--- src/rtl/instr_queue.sv ---
// instr_queue: decoupling FIFO between instr_fetcher and decode; optional 0-cycle bypass via INSTR_QUEUE_BYPASS_EN
package instr_queue_pkg;
    typedef struct packed {
        logic [31:0] pc;
        logic [31:0] instr;
        logic [1:0]  if_reason;
    } fetched_instr_t;
endpackage

module instr_queue
    import instr_queue_pkg::*;
#(
    parameter int DEPTH = 4
) (
    input  logic                   clk,
    input  logic                   rst,
    input  logic                   i_flush,
    input  logic                   i_valid,
    output logic                   i_ready,
    input  fetched_instr_t         i_fetched_instr,
    output logic                   o_valid,
    input  logic                   o_ready,
    output fetched_instr_t         o_fetched_instr,
    output logic [$clog2(DEPTH):0] o_count
);
    localparam int AW = $clog2(DEPTH);
    localparam logic [AW:0] FULL = (AW+1)'(DEPTH);

    fetched_instr_t r_mem [DEPTH];
    logic [AW:0] r_rd_ptr, r_wr_ptr;
    logic        r_ready;
    logic [AW:0] w_count, w_rd_nxt, w_wr_nxt;
    logic        w_empty, w_full, w_byp, w_push, w_pop, w_write, w_pop_mem;

    assign w_count = r_wr_ptr - r_rd_ptr;
    assign w_empty = w_count == '0;
    assign w_full  = w_count == FULL;
`ifdef INSTR_QUEUE_BYPASS_EN
    assign w_byp = w_empty && i_valid && !i_flush;
`else
    assign w_byp = 1'b0;
`endif

    // handshakes, output mux and next pointer values; flush overrides push and pop
    always_comb begin
        o_valid         = (!w_empty || w_byp) && !i_flush;
        o_fetched_instr = w_byp ? i_fetched_instr : r_mem[r_rd_ptr[AW-1:0]];
        w_push          = i_valid && r_ready && !i_flush;
        w_pop           = o_valid && o_ready;
        w_write         = w_push && !(w_byp && o_ready);
        w_pop_mem       = w_pop && !w_empty;
        w_wr_nxt        = r_wr_ptr + (AW+1)'(w_write);
        w_rd_nxt        = i_flush ? r_wr_ptr : r_rd_ptr + (AW+1)'(w_pop_mem);
    end

    assign i_ready = r_ready;
    assign o_count = w_count;

    // pointers and registered ready (computed from next occupancy so it never sees this cycle's handshakes)
    always_ff @(posedge clk) begin
        if (rst) begin
            r_rd_ptr <= '0;
            r_wr_ptr <= '0;
            r_ready  <= 1'b1;
        end else begin
            r_rd_ptr <= w_rd_nxt;
            r_wr_ptr <= w_wr_nxt;
            r_ready  <= (w_wr_nxt - w_rd_nxt) != FULL;
        end
    end

    // payload storage, written only on a push that is not passed straight through
    always_ff @(posedge clk) begin
        if (w_write) r_mem[r_wr_ptr[AW-1:0]] <= i_fetched_instr;
    end

`ifndef SYNTHESIS
    a_no_push_full: assert property (@(posedge clk) disable iff (rst) !(w_push && w_full));
    a_count_max:    assert property (@(posedge clk) disable iff (rst) w_count <= FULL);
    a_stable:       assert property (@(posedge clk) disable iff (rst)
                        (o_valid && !o_ready) |=> $stable(o_fetched_instr));
`endif
endmodule

--- config.mk ---
export PLATFORM = ihp-sg13g2
export DESIGN_NAME = instr_queue
export DESIGN_NICKNAME = d
export VERILOG_FILES = /design/src/rtl/instr_queue.sv
export SDC_FILE = /design/constraint.sdc
export NUM_CORES = 1
export LEC_CHECK = 0
export ABC_CLOCK_PERIOD_IN_PS = 1500
export BUFFER_PORTS_ARGS = -buffer_cell sg13g2_buf_1
export CORE_AREA = 18 18 232 277
export CTS_CLUSTER_SIZE = 6
export DETAILED_ROUTE_END_ITERATION = 10
export DIE_AREA = 0 0 250 295
export HOLD_SLACK_MARGIN = 0.03
export PLACE_DENSITY = 0.67
export SLEW_MARGIN = 0
export SYNTH_ARGS = -nofsm -noshare
export SYNTH_HDL_FRONTEND = slang
export SYNTH_SLANG_ARGS = --single-unit
--- constraint.sdc ---
create_clock -name clk -period 1.5 [get_ports clk]
set_input_delay 0.075 -clock clk [delete_from_list [all_inputs] [get_ports clk]]
set_output_delay 0.075 -clock clk [all_outputs]
set_load 0.1 [all_outputs]
# ---- Word-level counts from Yosys, hierarchy flattened
# Memories as Yosys holds them, arrays and structs flattened. A register that Yosys moved wholly into a read port is not among the register bits.
# Index checks and enable logic that the tools add are counted.
# W data, S select, Z words.
dict set report word_totals {
  regBits 7
  ramBits 264
  inputBits 71
  out_inout_bits 71
  wordCells 21
  n_memories 1
}
# memory depth width read_ports rd_clocked_by_memory_dff wr line
set memory_table {}
lappend memory_table {r_mem 4 66 1 1 1 29} ;# fetched_instr_t r_mem [DEPTH];
dict set report classes {
  add_sub_neg 4
  eq_ne 1
  n_mux 4
  n_reduce_logical 8
}
# cell count
set op_table {}
lappend op_table {{$add A3 B1 Y3} 2}
lappend op_table {{$sub A3 B3 Y3} 2}
lappend op_table {{$logic_and A1 B1 Y1} 5}
lappend op_table {{$logic_not A3 Y1} 1}
lappend op_table {{$mux W3} 1}
lappend op_table {{$ne A3 B3 Y1 const B} 1}
lappend op_table {{$logic_not A1 Y1} 2}
lappend op_table {{$mux W1} 2}
lappend op_table {{$mux W2} 1}

# ---- Longest topological paths before layout
# Gate-level depths: netlist of the first run.
dict set report logic_depth {
  word_depth 10
  mapped_depth 9
}

# ---- Worst setup path before layout of the first run
# Ideal clock, no wire load.
dict set report synth_timing {
  path_kind {register to output}
  start {register, netlist name r_rd_ptr[0]}
  end {output port o_fetched_instr[25] (netlist bit)}
  arrival_ns 1.476
  required_ns 1.425
  setup_slack_ns -0.051
  path_stages_with_launch 5
  path_buffers 3
  cell_sequence {dfrbpq_1 buf_4 buf_1 buf_1 mux4_1}
}
# element line
set synth_lines {}
lappend synth_lines {{end, declared} 23} ;# output fetched_instr_t o_fetched_instr,

==> impl_metrics.toml, run 1 <==
[place]
number_of_instances_in_the_placed_design = 1155
io_buffer_count = 141
finalWeightedCongestion = 0.492
hpwl_mm = 28.3
placed_cell_area_sq_um = 26100

[clock_tree]
cts_root_buf = "buf_8"
clock-sinks = 271
cts_tree = "built"
cts.htree.levels = 3
cts_buffer_depth = 3
cts-buffers-inserted = 55
clock_insertion_delay_at_the_later_pin_of_the_skew_report_ns = 0.32
clkSlewWorstSetupHoldPaths_ns = 0.02

[floorplanning]
floorplan.die.width_um = 250
tapcell.inserted = 0
start_util_pct = 39.4
boundaryPins = 142
die-height_um = 295
std_cell_rows = 68
core-area_sq_um = 54900
die-area_sq_um = 73800

[yosys]
ys_types = 24
synthesis.area_per_instance_sq_um = 30.4
synth_warnings = 1
seq_area_frac_synth_pct = 61.4
post_synth_instance_area_sq_um = 21600
netlist_instances = 710
synth.ff_latch_count = 271

[timing]
pins_over_their_fanout_limit = 0
grt_setup_unrepaired = "yes"
timing.setup.tns_ns = 0
report.final.slew_viol_count = 0
upper_clock_frequency_limit_ghz = 0.705
timing.final.crit_share_pct = 94.6
finClkSkew_ns = 0.0124
worst_slew_pin_slew_ns = 0.447
maxSlewHeadroom_pct = 82.2
finalCriticalPeriod_ns = 1.42
finalSetupViolations = 0
finalHoldViolations = 0

[detailed_routing]
firstDrtPassIters = 4
viasPerCell = 5.38
wl_per_cell_um = 29.7
route.vias.total = 6930
drt_wl_total_mm = 38.2
final_antenna_net_count = 0
first_iter_violations = 205
detail_route.drc_violations = 0

[global_routing]
global_route.usage.total_pct = 6.91
grt_first_pass_wirelength_mm = 58.7
largest_net_degree_at_the_start_of_global_routing = 9
initial_antenna_violation_count = 0
global_route.overflow_total = 0
via_count_of_the_first_global_routing_pass = 8040

[final_layout]
final_cells = 1289
layout_overhead_on_the_synthesized_area_pct = 37.8
layout.cells.most_common = "tiehi"
fillCellCount = 2715
area.sequential_sq_um = 13300
layout.nets = 1354
final_cell_mix = "tiehi, dfrbpq_1, mux2_1, buf_1, buf_8"
multi_input_area_sq_um = 7860
total_inserted_antenna_cells = 0
fraction_of_final_layout_cells_sized_beyond_drive_strength_1_pct = 14.7
finalInstanceArea_sq_um = 29800

[power_and_ir_drop]
peakVddDrop_mv = 11.4
p_leak_uw = 1.84
power_uw = 24800
power-per-cell-area_nw_per_um2 = 833

[setup_path]
timing.critical_path.arrival_ns = 1.34
worst_setup_path_start_kind = "flop"
critical_path_fanouts_max = 8
cp_cell_sequence = "buf_4 -> buf_4 -> mux4_1 -> buf_8"
worst_setup_path_end_kind = "primary output"
critical-path-slowest-cell = "mux4_1"
required_ns = 1.42
type_of_the_worst_setup_path = "reg2out"
crit_top_cell = "buf_4"
critPathMaxStageDelay_ns = 0.30

[worst_hold_path]
hold_path.class = "in2reg"

[job]
drv.max_cap_violation_count = 0

[status]
outcome = "finished clean"
cell type report:
type                       count  share of cell area (%)
clock inverter                 2                  0.0548
multi-input combinational    383                    26.4
sequential                   271                    44.6
inverter                       4                  0.0792
tie                          271                    6.60
clock buffer                  61                    8.12
timing repair buffer         297                    14.2
layer usage:
| layer | vias up | wire length [um] | part of all wire [%] | track usage [%] |
|---|---|---|---|---|
| Metal1 | 3824 | - | - | - |
| Metal2 | 3076 | 21600 | 56 | 17.3 |
| Metal3 | 30 | 16500 | 43 | 11.0 |
| Metal4 | 0 | 136 | 0.36 | 0 |
| Metal5 | - | 0 | 0 | 0 |
critical path: cells and delay by family (launching register included):
kind / cells / cell delay [ns]
mux: 1 / 0.30
buf+inv: 3 / 0.50
flops: 1 / 0.23
synth_stat cells (all sizes together):
cell / count / share of area [%]
o21ai: 3 / 0.13
buf: 51 / 2.1
mux4: 66 / 12
nand2: 5 / 0.17
or4: 1 / 0.067
nor3: 5 / 0.21
xor2: 3 / 0.20
mux2: 266 / 22
a21oi: 3 / 0.13
a221oi: 2 / 0.13
nor2b: 1 / 0.042
xnor2: 9 / 0.60
nand2b: 2 / 0.084
tiehi: 1 / 0.034
nand3: 2 / 0.084
nor2: 10 / 0.34
and2: 4 / 0.17
nand3b: 1 / 0.059
inv: 4 / 0.10
dfrbpq: 271 / 61
sequential cells by signal, indices dropped and copies added, names as in the netlist:
signal and count:
r_mem 264, i_ready 1, r_wr_ptr 3, r_rd_ptr 3
repair_timing:
item | 4_1_cts | 5_1_grt
resized for setup | 28 | 6
hold buffers | 67 | 0
hold endpoints to repair | 270 | 0
setup endpoints to repair | 56 | 135
pin swaps | 0 | 1
setup buffers | 0 | 4
cells by family after synthesis:
kind of cell	share of synthesized area, %
muxes	34.0
AOI/OAI and AO/OA	0.386
xor gates and xnor gates	0.806
and+or+nand+nor	1.22
buffers and inverters	2.16
DFF	61.4
other	0.0336
stage by stage:
stage          utilization (%)  setup slack, ns  hold slack [ns]
6_report                  54.2           0.0815            0.166
5_1_grt                   54.2          -0.0279            0.165
4_1_cts                   54.1           0.0134            0.131
3_5_place_dp              47.5           0.0550            0.309
3_3_place_gp              47.5           0.0117            0.308
2_1_floorplan                -          -0.0514            0.204
power by group:
part           total (uW)  switching, uW  internal [uW]
clock network        7450           2350           5090
logic                5070           2700           2370
registers           12300            505          11800
total               24800           5560          19300
worst paths after layout:
kind              depth (start not counted)  slack (ns)                   to          from
hold / removal                            4        0.17          r_rd_ptr[1]       i_flush
setup reg to reg                          7        0.12          r_mem[0][2]       i_ready
setup / recovery                          4        0.08  o_fetched_instr[46]   r_rd_ptr[0]
hold reg to reg                           1        0.31         r_mem[0][16]  r_mem[0][16]
Power figures use the tool's default switching activity.
==> run 2: changes to the inputs <==
--- a/config.mk
+++ b/config.mk
@@ -5,12 +5,13 @@
 export SDC_FILE = /design/constraint.sdc
 export NUM_CORES = 1
 export LEC_CHECK = 0
+export ABC_AREA = 1
 export ABC_CLOCK_PERIOD_IN_PS = 1500
 export BUFFER_PORTS_ARGS = -buffer_cell sg13g2_buf_1
-export CORE_AREA = 18 18 232 277
+export CORE_AREA = 18 18 236 282
 export CTS_CLUSTER_SIZE = 6
 export DETAILED_ROUTE_END_ITERATION = 10
-export DIE_AREA = 0 0 250 295
+export DIE_AREA = 0 0 254 300
 export HOLD_SLACK_MARGIN = 0.03
 export PLACE_DENSITY = 0.67
 export SLEW_MARGIN = 0
==> run 2 against run 1 <==
Synthesized cell count up 94%. Utilization up 0.59 points. Synthesized area is 3.8% higher. Worst setup slack barely moved. Wire length up 18%. Critical path depth up 8. First-iteration DRC count rose by 150%. Count of clock-buffer cells in the layout grew 1. Sequential share of layout area down 1.9 points. Sequential power about the same. Power is essentially flat. Design area increased by 4.4%.
==> impl_metrics.toml, run 2 <==
[setup_path]
worst_setup_path_end_kind = "flop"
required_ns = 1.69
crit_buf_inv = 7
critPathMaxStageDelay_ns = 0.36
type_of_the_worst_setup_path = "in2reg"
timing.critical_path.arrival_ns = 1.61
r2r.worst_path.cells = 13
family_with_the_most_delay_on_the_worst_path = "buffers and inverters"
worst_setup_path_start_kind = "input pin"
crit_top_cell = "buf_1"
critical-path-slowest-cell = "dlygate4sd3_1"
cp_cell_sequence = "dlygate4sd3_1 -> buf_1 -> inv_4 -> nand3_1 -> buf_1 -> nor2_1 -> nand2_1 -> buf_4 -> buf_4 -> buf_1 -> nand2_1 -> o21ai_1"
critical_path_fanouts_max = 8
worstSetupPathDepth = 12

[clock_tree]
clock-sinks = 271
cts.htree.levels = 3
clock_insertion_delay_at_the_later_pin_of_the_skew_report_ns = 0.32
clkSlewWorstSetupHoldPaths_ns = 0.02
cts_tree = "built"
cts-buffers-inserted = 55
cts_buffer_depth = 3
cts_root_buf = "buf_8"

[final_layout]
final_cell_mix = "nand2_1, tiehi, dfrbpq_1, o21ai_1, buf_1"
fillCellCount = 3083
layout_overhead_on_the_synthesized_area_pct = 38.7
fraction_of_final_layout_cells_sized_beyond_drive_strength_1_pct = 12.1
layout.cells.most_common = "nand2_1"
layout.nets = 2050
largest_reg_flops = 264
final_core_utilization_pct = 54.8
total_inserted_antenna_cells = 0
final_cells = 1986

[yosys]
post_synth_main_area_contributors = "dfrbpq_1, nand2_1, o21ai_1"
synth.ff_latch_count = 271
synth_warnings = 1
synthFlopType = "dfrbpq_1"
netlist_instances = 1374
ys_types = 25
seq_area_frac_synth_pct = 59.2
synth.top_cells.by_count = "nand2_1, dfrbpq_1, o21ai_1, a21oi_1, inv_1"
post-synth-top-area-fraction_pct = 59.2
synth_largest_area_cell = "dfrbpq_1"
post_synth_instance_area_sq_um = 22400
synthesis.area_per_instance_sq_um = 16.3
most_frequent_cell_after_synthesis = "nand2_1"

[timing]
report.final.slew_viol_count = 0
finClkSkew_ns = 0.00780
upper_clock_frequency_limit_ghz = 0.705
finalHoldViolations = 0
pins_over_their_fanout_limit = 0
maxSlewHeadroom_pct = 82.8
grt_setup_unrepaired = "yes"
worst_slew_pin_slew_ns = 0.432
finalCriticalPeriod_ns = 1.42
timing.final.crit_share_pct = 94.6
finalSetupViolations = 0

[job]
drv.max_cap_violation_count = 0

[floorplanning]
die-height_um = 300
tapcell.inserted = 0
die-area_sq_um = 76200
floorplan.die.width_um = 254
start_util_pct = 39.5
core-area_sq_um = 56700
boundaryPins = 142
std_cell_rows = 69

[detailed_routing]
viasPerCell = 5.39
route.vias.total = 10714
first_iter_violations = 506
wl_per_cell_um = 22.7
routedLengthmetal2_mm = 24.4
detail_route.drc_violations = 0
drt_wl_total_mm = 45.0
firstDrtPassIters = 5
route.metal3.wl_mm = 19.8
final_antenna_net_count = 0
dr_wl_metal4_um = 798

[power_and_ir_drop]
peakVddDrop_mv = 11.3
p_leak_uw = 1.83
power-per-cell-area_nw_per_um2 = 799

[status]
outcome = "finished clean"

[place]
finalWeightedCongestion = 0.507
number_of_instances_in_the_placed_design = 1851
io_buffer_count = 141
hpwl_mm = 33.5

[worst_hold_path]
holdPathStages = 5
hold_path.class = "in2reg"

[global_routing]
global_route.usage.total_pct = 7.86
initial_antenna_violation_count = 0
largest_net_degree_at_the_start_of_global_routing = 9
global_route.overflow_total = 0
via_count_of_the_first_global_routing_pass = 11194
grt_first_pass_wirelength_mm = 72.2
run 2: cell types whose count changed after synthesis, sizes merged, moves of 3 or more:
cell	previous run	this run
a21oi	3	137
a22oi	0	66
and2	4	1
buf	51	106
inv	4	76
mux2	266	0
mux4	66	0
nand2	5	420
nand3	2	10
nor3	5	0
o21ai	3	265
xnor2	9	4
run 2: worst paths after layout:
check | startpoint | end | slack, ns
worst min register to register | r_mem[3][29] | r_mem[3][29] | 0.28
worst max register to register | r_rd_ptr[0] | i_ready | 0.09
worst max-delay path | i_flush | r_mem[0][56] | 0.08
worst min-delay path | o_ready | r_rd_ptr[1] | 0.13
run 2: final cells by class:
type	instances	area (sq um)	area share, %
multi-input cells	920	7780	25.0
tie cells	271	1970	6.32
repair buffers	384	5180	16.6
inverters	76	454	1.46
flip-flops and latches	271	13300	42.7
clock buffers	62	2430	7.80
clock inverters	2	16.3	0.0525
run 2: cell families (layout without fill, tap and decap cells):
kind of cell              Yosys count  in the layout  share of synthesized area [%]
AOI/OAI and AO/OA                 468            468                           19.5
and+or+nand+nor                   446            446                           14.8
DFF                               271            271                           59.2
buffers and inverters             182            524                           6.14
xor gates and xnor gates            6              6                          0.388
other                               1            271                         0.0324
run 2: per-stage QoR:
stage | hold slack (ns) | setup WS [ns] | total power, uW | area [sq um] | setup TNS (ns)
finish | 0.134 | 0.0813 | 24800 | 31100 | 0
global route | 0.130 | -0.0324 | 25700 | 31100 | -0.320
CTS | 0.110 | -0.0150 | 24900 | 30800 | -0.0161
detailed placement | 0.281 | 0.119 | 17200 | 27100 | 0
global placement | 0.277 | 0.159 | 17100 | 27100 | 0
floorplan | 0.193 | -0.267 | 15500 | 24400 | -0.687
run 2: worst min-delay path: stages:
cell and delay, ns:
buf_1 0.07, nand4_1 0.07, nand2_1 0.05, nand3_1 0.07, a21oi_1 0.08
run 2: layer usage:
layer	GRT usage [%]	vias to the layer above	share of wire (%)
Metal5	0	-	0
Metal4	0	0	1.8
Metal3	12.7	151	44
Metal2	19.5	4818	54
Metal1	-	5745	-
run 2: report_power, final:
| part | switching, uW | internal, uW | total [uW] |
|---|---|---|---|
| sequential | 543 | 12000 | 12500 |
| clock | 2380 | 5100 | 7480 |
| combinational | 3050 | 1800 | 4860 |
run 2: repair_timing:
action | in CTS | in global routing
hold buffers | 68 | 0
endpoints found under the hold margin | 268 | 0
pin swaps | 5 | 15
setup endpoints to repair | 59 | 58
gates resized for setup | 37 | 60
setup buffers | 1 | 3
==> run 3: changes to the inputs <==
--- a/config.mk
+++ b/config.mk
@@ -8,12 +8,13 @@
 export ABC_AREA = 1
 export ABC_CLOCK_PERIOD_IN_PS = 1500
 export BUFFER_PORTS_ARGS = -buffer_cell sg13g2_buf_1
-export CORE_AREA = 18 18 236 282
+export CORE_AREA = 20 20 238 284
 export CTS_CLUSTER_SIZE = 6
 export DETAILED_ROUTE_END_ITERATION = 10
-export DIE_AREA = 0 0 254 300
+export DIE_AREA = 0 0 258 304
 export HOLD_SLACK_MARGIN = 0.03
 export PLACE_DENSITY = 0.67
+export SETUP_SLACK_MARGIN = 0.2
 export SLEW_MARGIN = 0
 export SYNTH_ARGS = -nofsm -noshare
 export SYNTH_HDL_FRONTEND = slang
==> run 3 against run 2 <==
Count of clock-buffer cells in the layout unchanged. Maximum frequency increased by 3.3%. Critical path depth fell by 6. Critical path type is now reg2out. Highest routed layer unchanged. Flip-flop and latch count did not move. Utilization is 4.3 points higher. Global-route usage fell by 0.13 points.
==> impl_metrics.toml, run 3 (synthesis results as in run 2) <==
[detailed_routing]
final_antenna_net_count = 0
wl_per_cell_um = 23.6
viasPerCell = 5.37
drt_wl_total_mm = 47.7
route.vias.total = 10848
firstDrtPassIters = 4
first_iter_violations = 560
detail_route.drc_violations = 0

[final_layout]
total_inserted_antenna_cells = 0
multi_input_area_sq_um = 8360
layout.cells.most_common = "nand2_1"
layout_overhead_on_the_synthesized_area_pct = 49.6
final_core_utilization_pct = 59.2
layout.nets = 2084
finalInstanceArea_sq_um = 33600
final_cell_mix = "nand2_1, tiehi, dfrbpq_1, o21ai_1, buf_1"
fillCellCount = 2805
area.sequential_sq_um = 13300
largest_reg_flops = 264
fraction_of_final_layout_cells_sized_beyond_drive_strength_1_pct = 19.3

[timing]
worst_slew_pin_slew_ns = 0.428
finalHoldViolations = 0
grt_setup_unrepaired = "yes"
finalSetupViolations = 0
timing.final.crit_share_pct = 91.6
finClkSkew_ns = 0.00715
pins_over_their_fanout_limit = 0
postLayoutSetupSlackWorst_ns = 0.126
maxSlewHeadroom_pct = 82.9
fin_hold_ws_ns = 0.0958
finalCriticalPeriod_ns = 1.37
report.final.slew_viol_count = 0
upper_clock_frequency_limit_ghz = 0.728

[setup_path]
r2r.worst_path.cells = 13
reg2reg_setup_slack_ns = 0.13
setup.worst_path.end = "o_fetched_instr[35]"
r2r-start = "r_rd_ptr[0]"
worst_setup_path_start_kind = "flop"
cp_cell_sequence = "inv_4 -> buf_2 -> buf_4 -> a21oi_2 -> a22oi_1 -> buf_8"
critical_path_fanouts_max = 8
critPathMaxStageDelay_ns = 0.21
type_of_the_worst_setup_path = "reg2out"
critical_register_to_register_path_endpoint = "i_ready"
worst_setup_path_end_kind = "primary output"
required_ns = 1.42
timing.critical_path.arrival_ns = 1.30
crit_start = "r_rd_ptr[1]"
critical-path-slowest-cell = "dfrbpq_2"

[place]
hpwl_mm = 34.4
io_buffer_count = 141
placed_cell_area_sq_um = 27200
place_worst_setup_slack_ns = 0.0360
finalWeightedCongestion = 0.515

[global_routing]
grt_first_pass_wirelength_mm = 72.6
largest_net_degree_at_the_start_of_global_routing = 9
global_route.usage.total_pct = 7.73
via_count_of_the_first_global_routing_pass = 10862
initial_antenna_violation_count = 0
global_route.overflow_total = 0

[clock_tree]
cts_root_buf = "buf_8"
cts_buffer_depth = 3
cts-buffers-inserted = 55
clock-sinks = 271
cts_tree = "built"
cts.htree.levels = 3
clkSlewWorstSetupHoldPaths_ns = 0.02
clock_insertion_delay_at_the_later_pin_of_the_skew_report_ns = 0.32

[power_and_ir_drop]
p_leak_uw = 1.77
peakVddDrop_mv = 16.3
power-per-cell-area_nw_per_um2 = 755

[floorplanning]
std_cell_rows = 69
die-area_sq_um = 78400
die-height_um = 304
start_util_pct = 39.5
core-area_sq_um = 56700
tapcell.inserted = 0
boundaryPins = 142
floorplan.die.width_um = 258

[worst_hold_path]
hold_path.class = "in2reg"

[job]
drv.max_cap_violation_count = 0

[status]
outcome = "finished clean"
[run 3: changes by cell type in the layout (fill, tap and decap cells not counted), sizes merged]
cell / before / now
dlygate4sd3: 68 / 69
buf: 378 / 411
[run 3: stage by stage]
stage	cells	power, uW	TNS (ns)
2_1_floorplan	1644	15500	-0.687
3_3_place_gp	1854	17200	0
3_5_place_dp	1854	17300	0
4_1_cts	2003	25200	0
5_1_grt	2020	26200	0
6_report	2020	25300	0
[run 3: layout make-up]
| class | instances | area share, % |
|---|---|---|
| clock inverters | 2 | 0.0487 |
| inverters | 76 | 1.35 |
| tie cells | 271 | 5.86 |
| flip-flops and latches | 271 | 39.6 |
| repair buffers | 418 | 21.0 |
| multi-input cells | 920 | 24.9 |
| clock buffers | 62 | 7.23 |
[run 3: routing by layer]
layer	share of wire [%]	wire (um)	vias to the layer above	GRT usage, %
Metal5	0	0	-	0
Metal4	2.1	1010	0	0.158
Metal3	43	20300	176	12.3
Metal2	55	26300	4842	19.1
Metal1	-	-	5830	-
[run 3: critical path, delay by kind of cell, from the launching register on]
kind | cells | cell delay (ns)
AOI/OAI and AO/OA | 2 | 0.20
buffers and inverters | 4 | 0.57
DFF | 1 | 0.21
[run 3: worst min-delay path by stage]
stage                 startpoint            to  depth (start not counted)  slack [ns]
global placement    r_mem[0][25]  r_mem[0][25]                          2        0.28
CTS                      i_flush   r_rd_ptr[1]                          3        0.05
floorplan                i_flush   r_rd_ptr[2]                          2        0.19
detailed placement  r_mem[0][25]  r_mem[0][25]                          2        0.28
finish                   i_flush   r_rd_ptr[1]                          3         0.1
global route             o_ready   r_rd_ptr[1]                          5        0.08
[run 3: report_power, final]
part	total, uW	switching, uW	internal [uW]
clock	7470	2370	5100
combinational	5260	3140	2120
sequential	12600	657	12000
total	25300	6160	19200
[run 3: timing repair]
item | CTS | global route
hold buffers | 69 | 0
resized for setup | 227 | 110
endpoints found under the setup margin | 130 | 203
setup buffers | 16 | 17
endpoints found under the hold margin | 268 | 0
pin swaps | 61 | 66
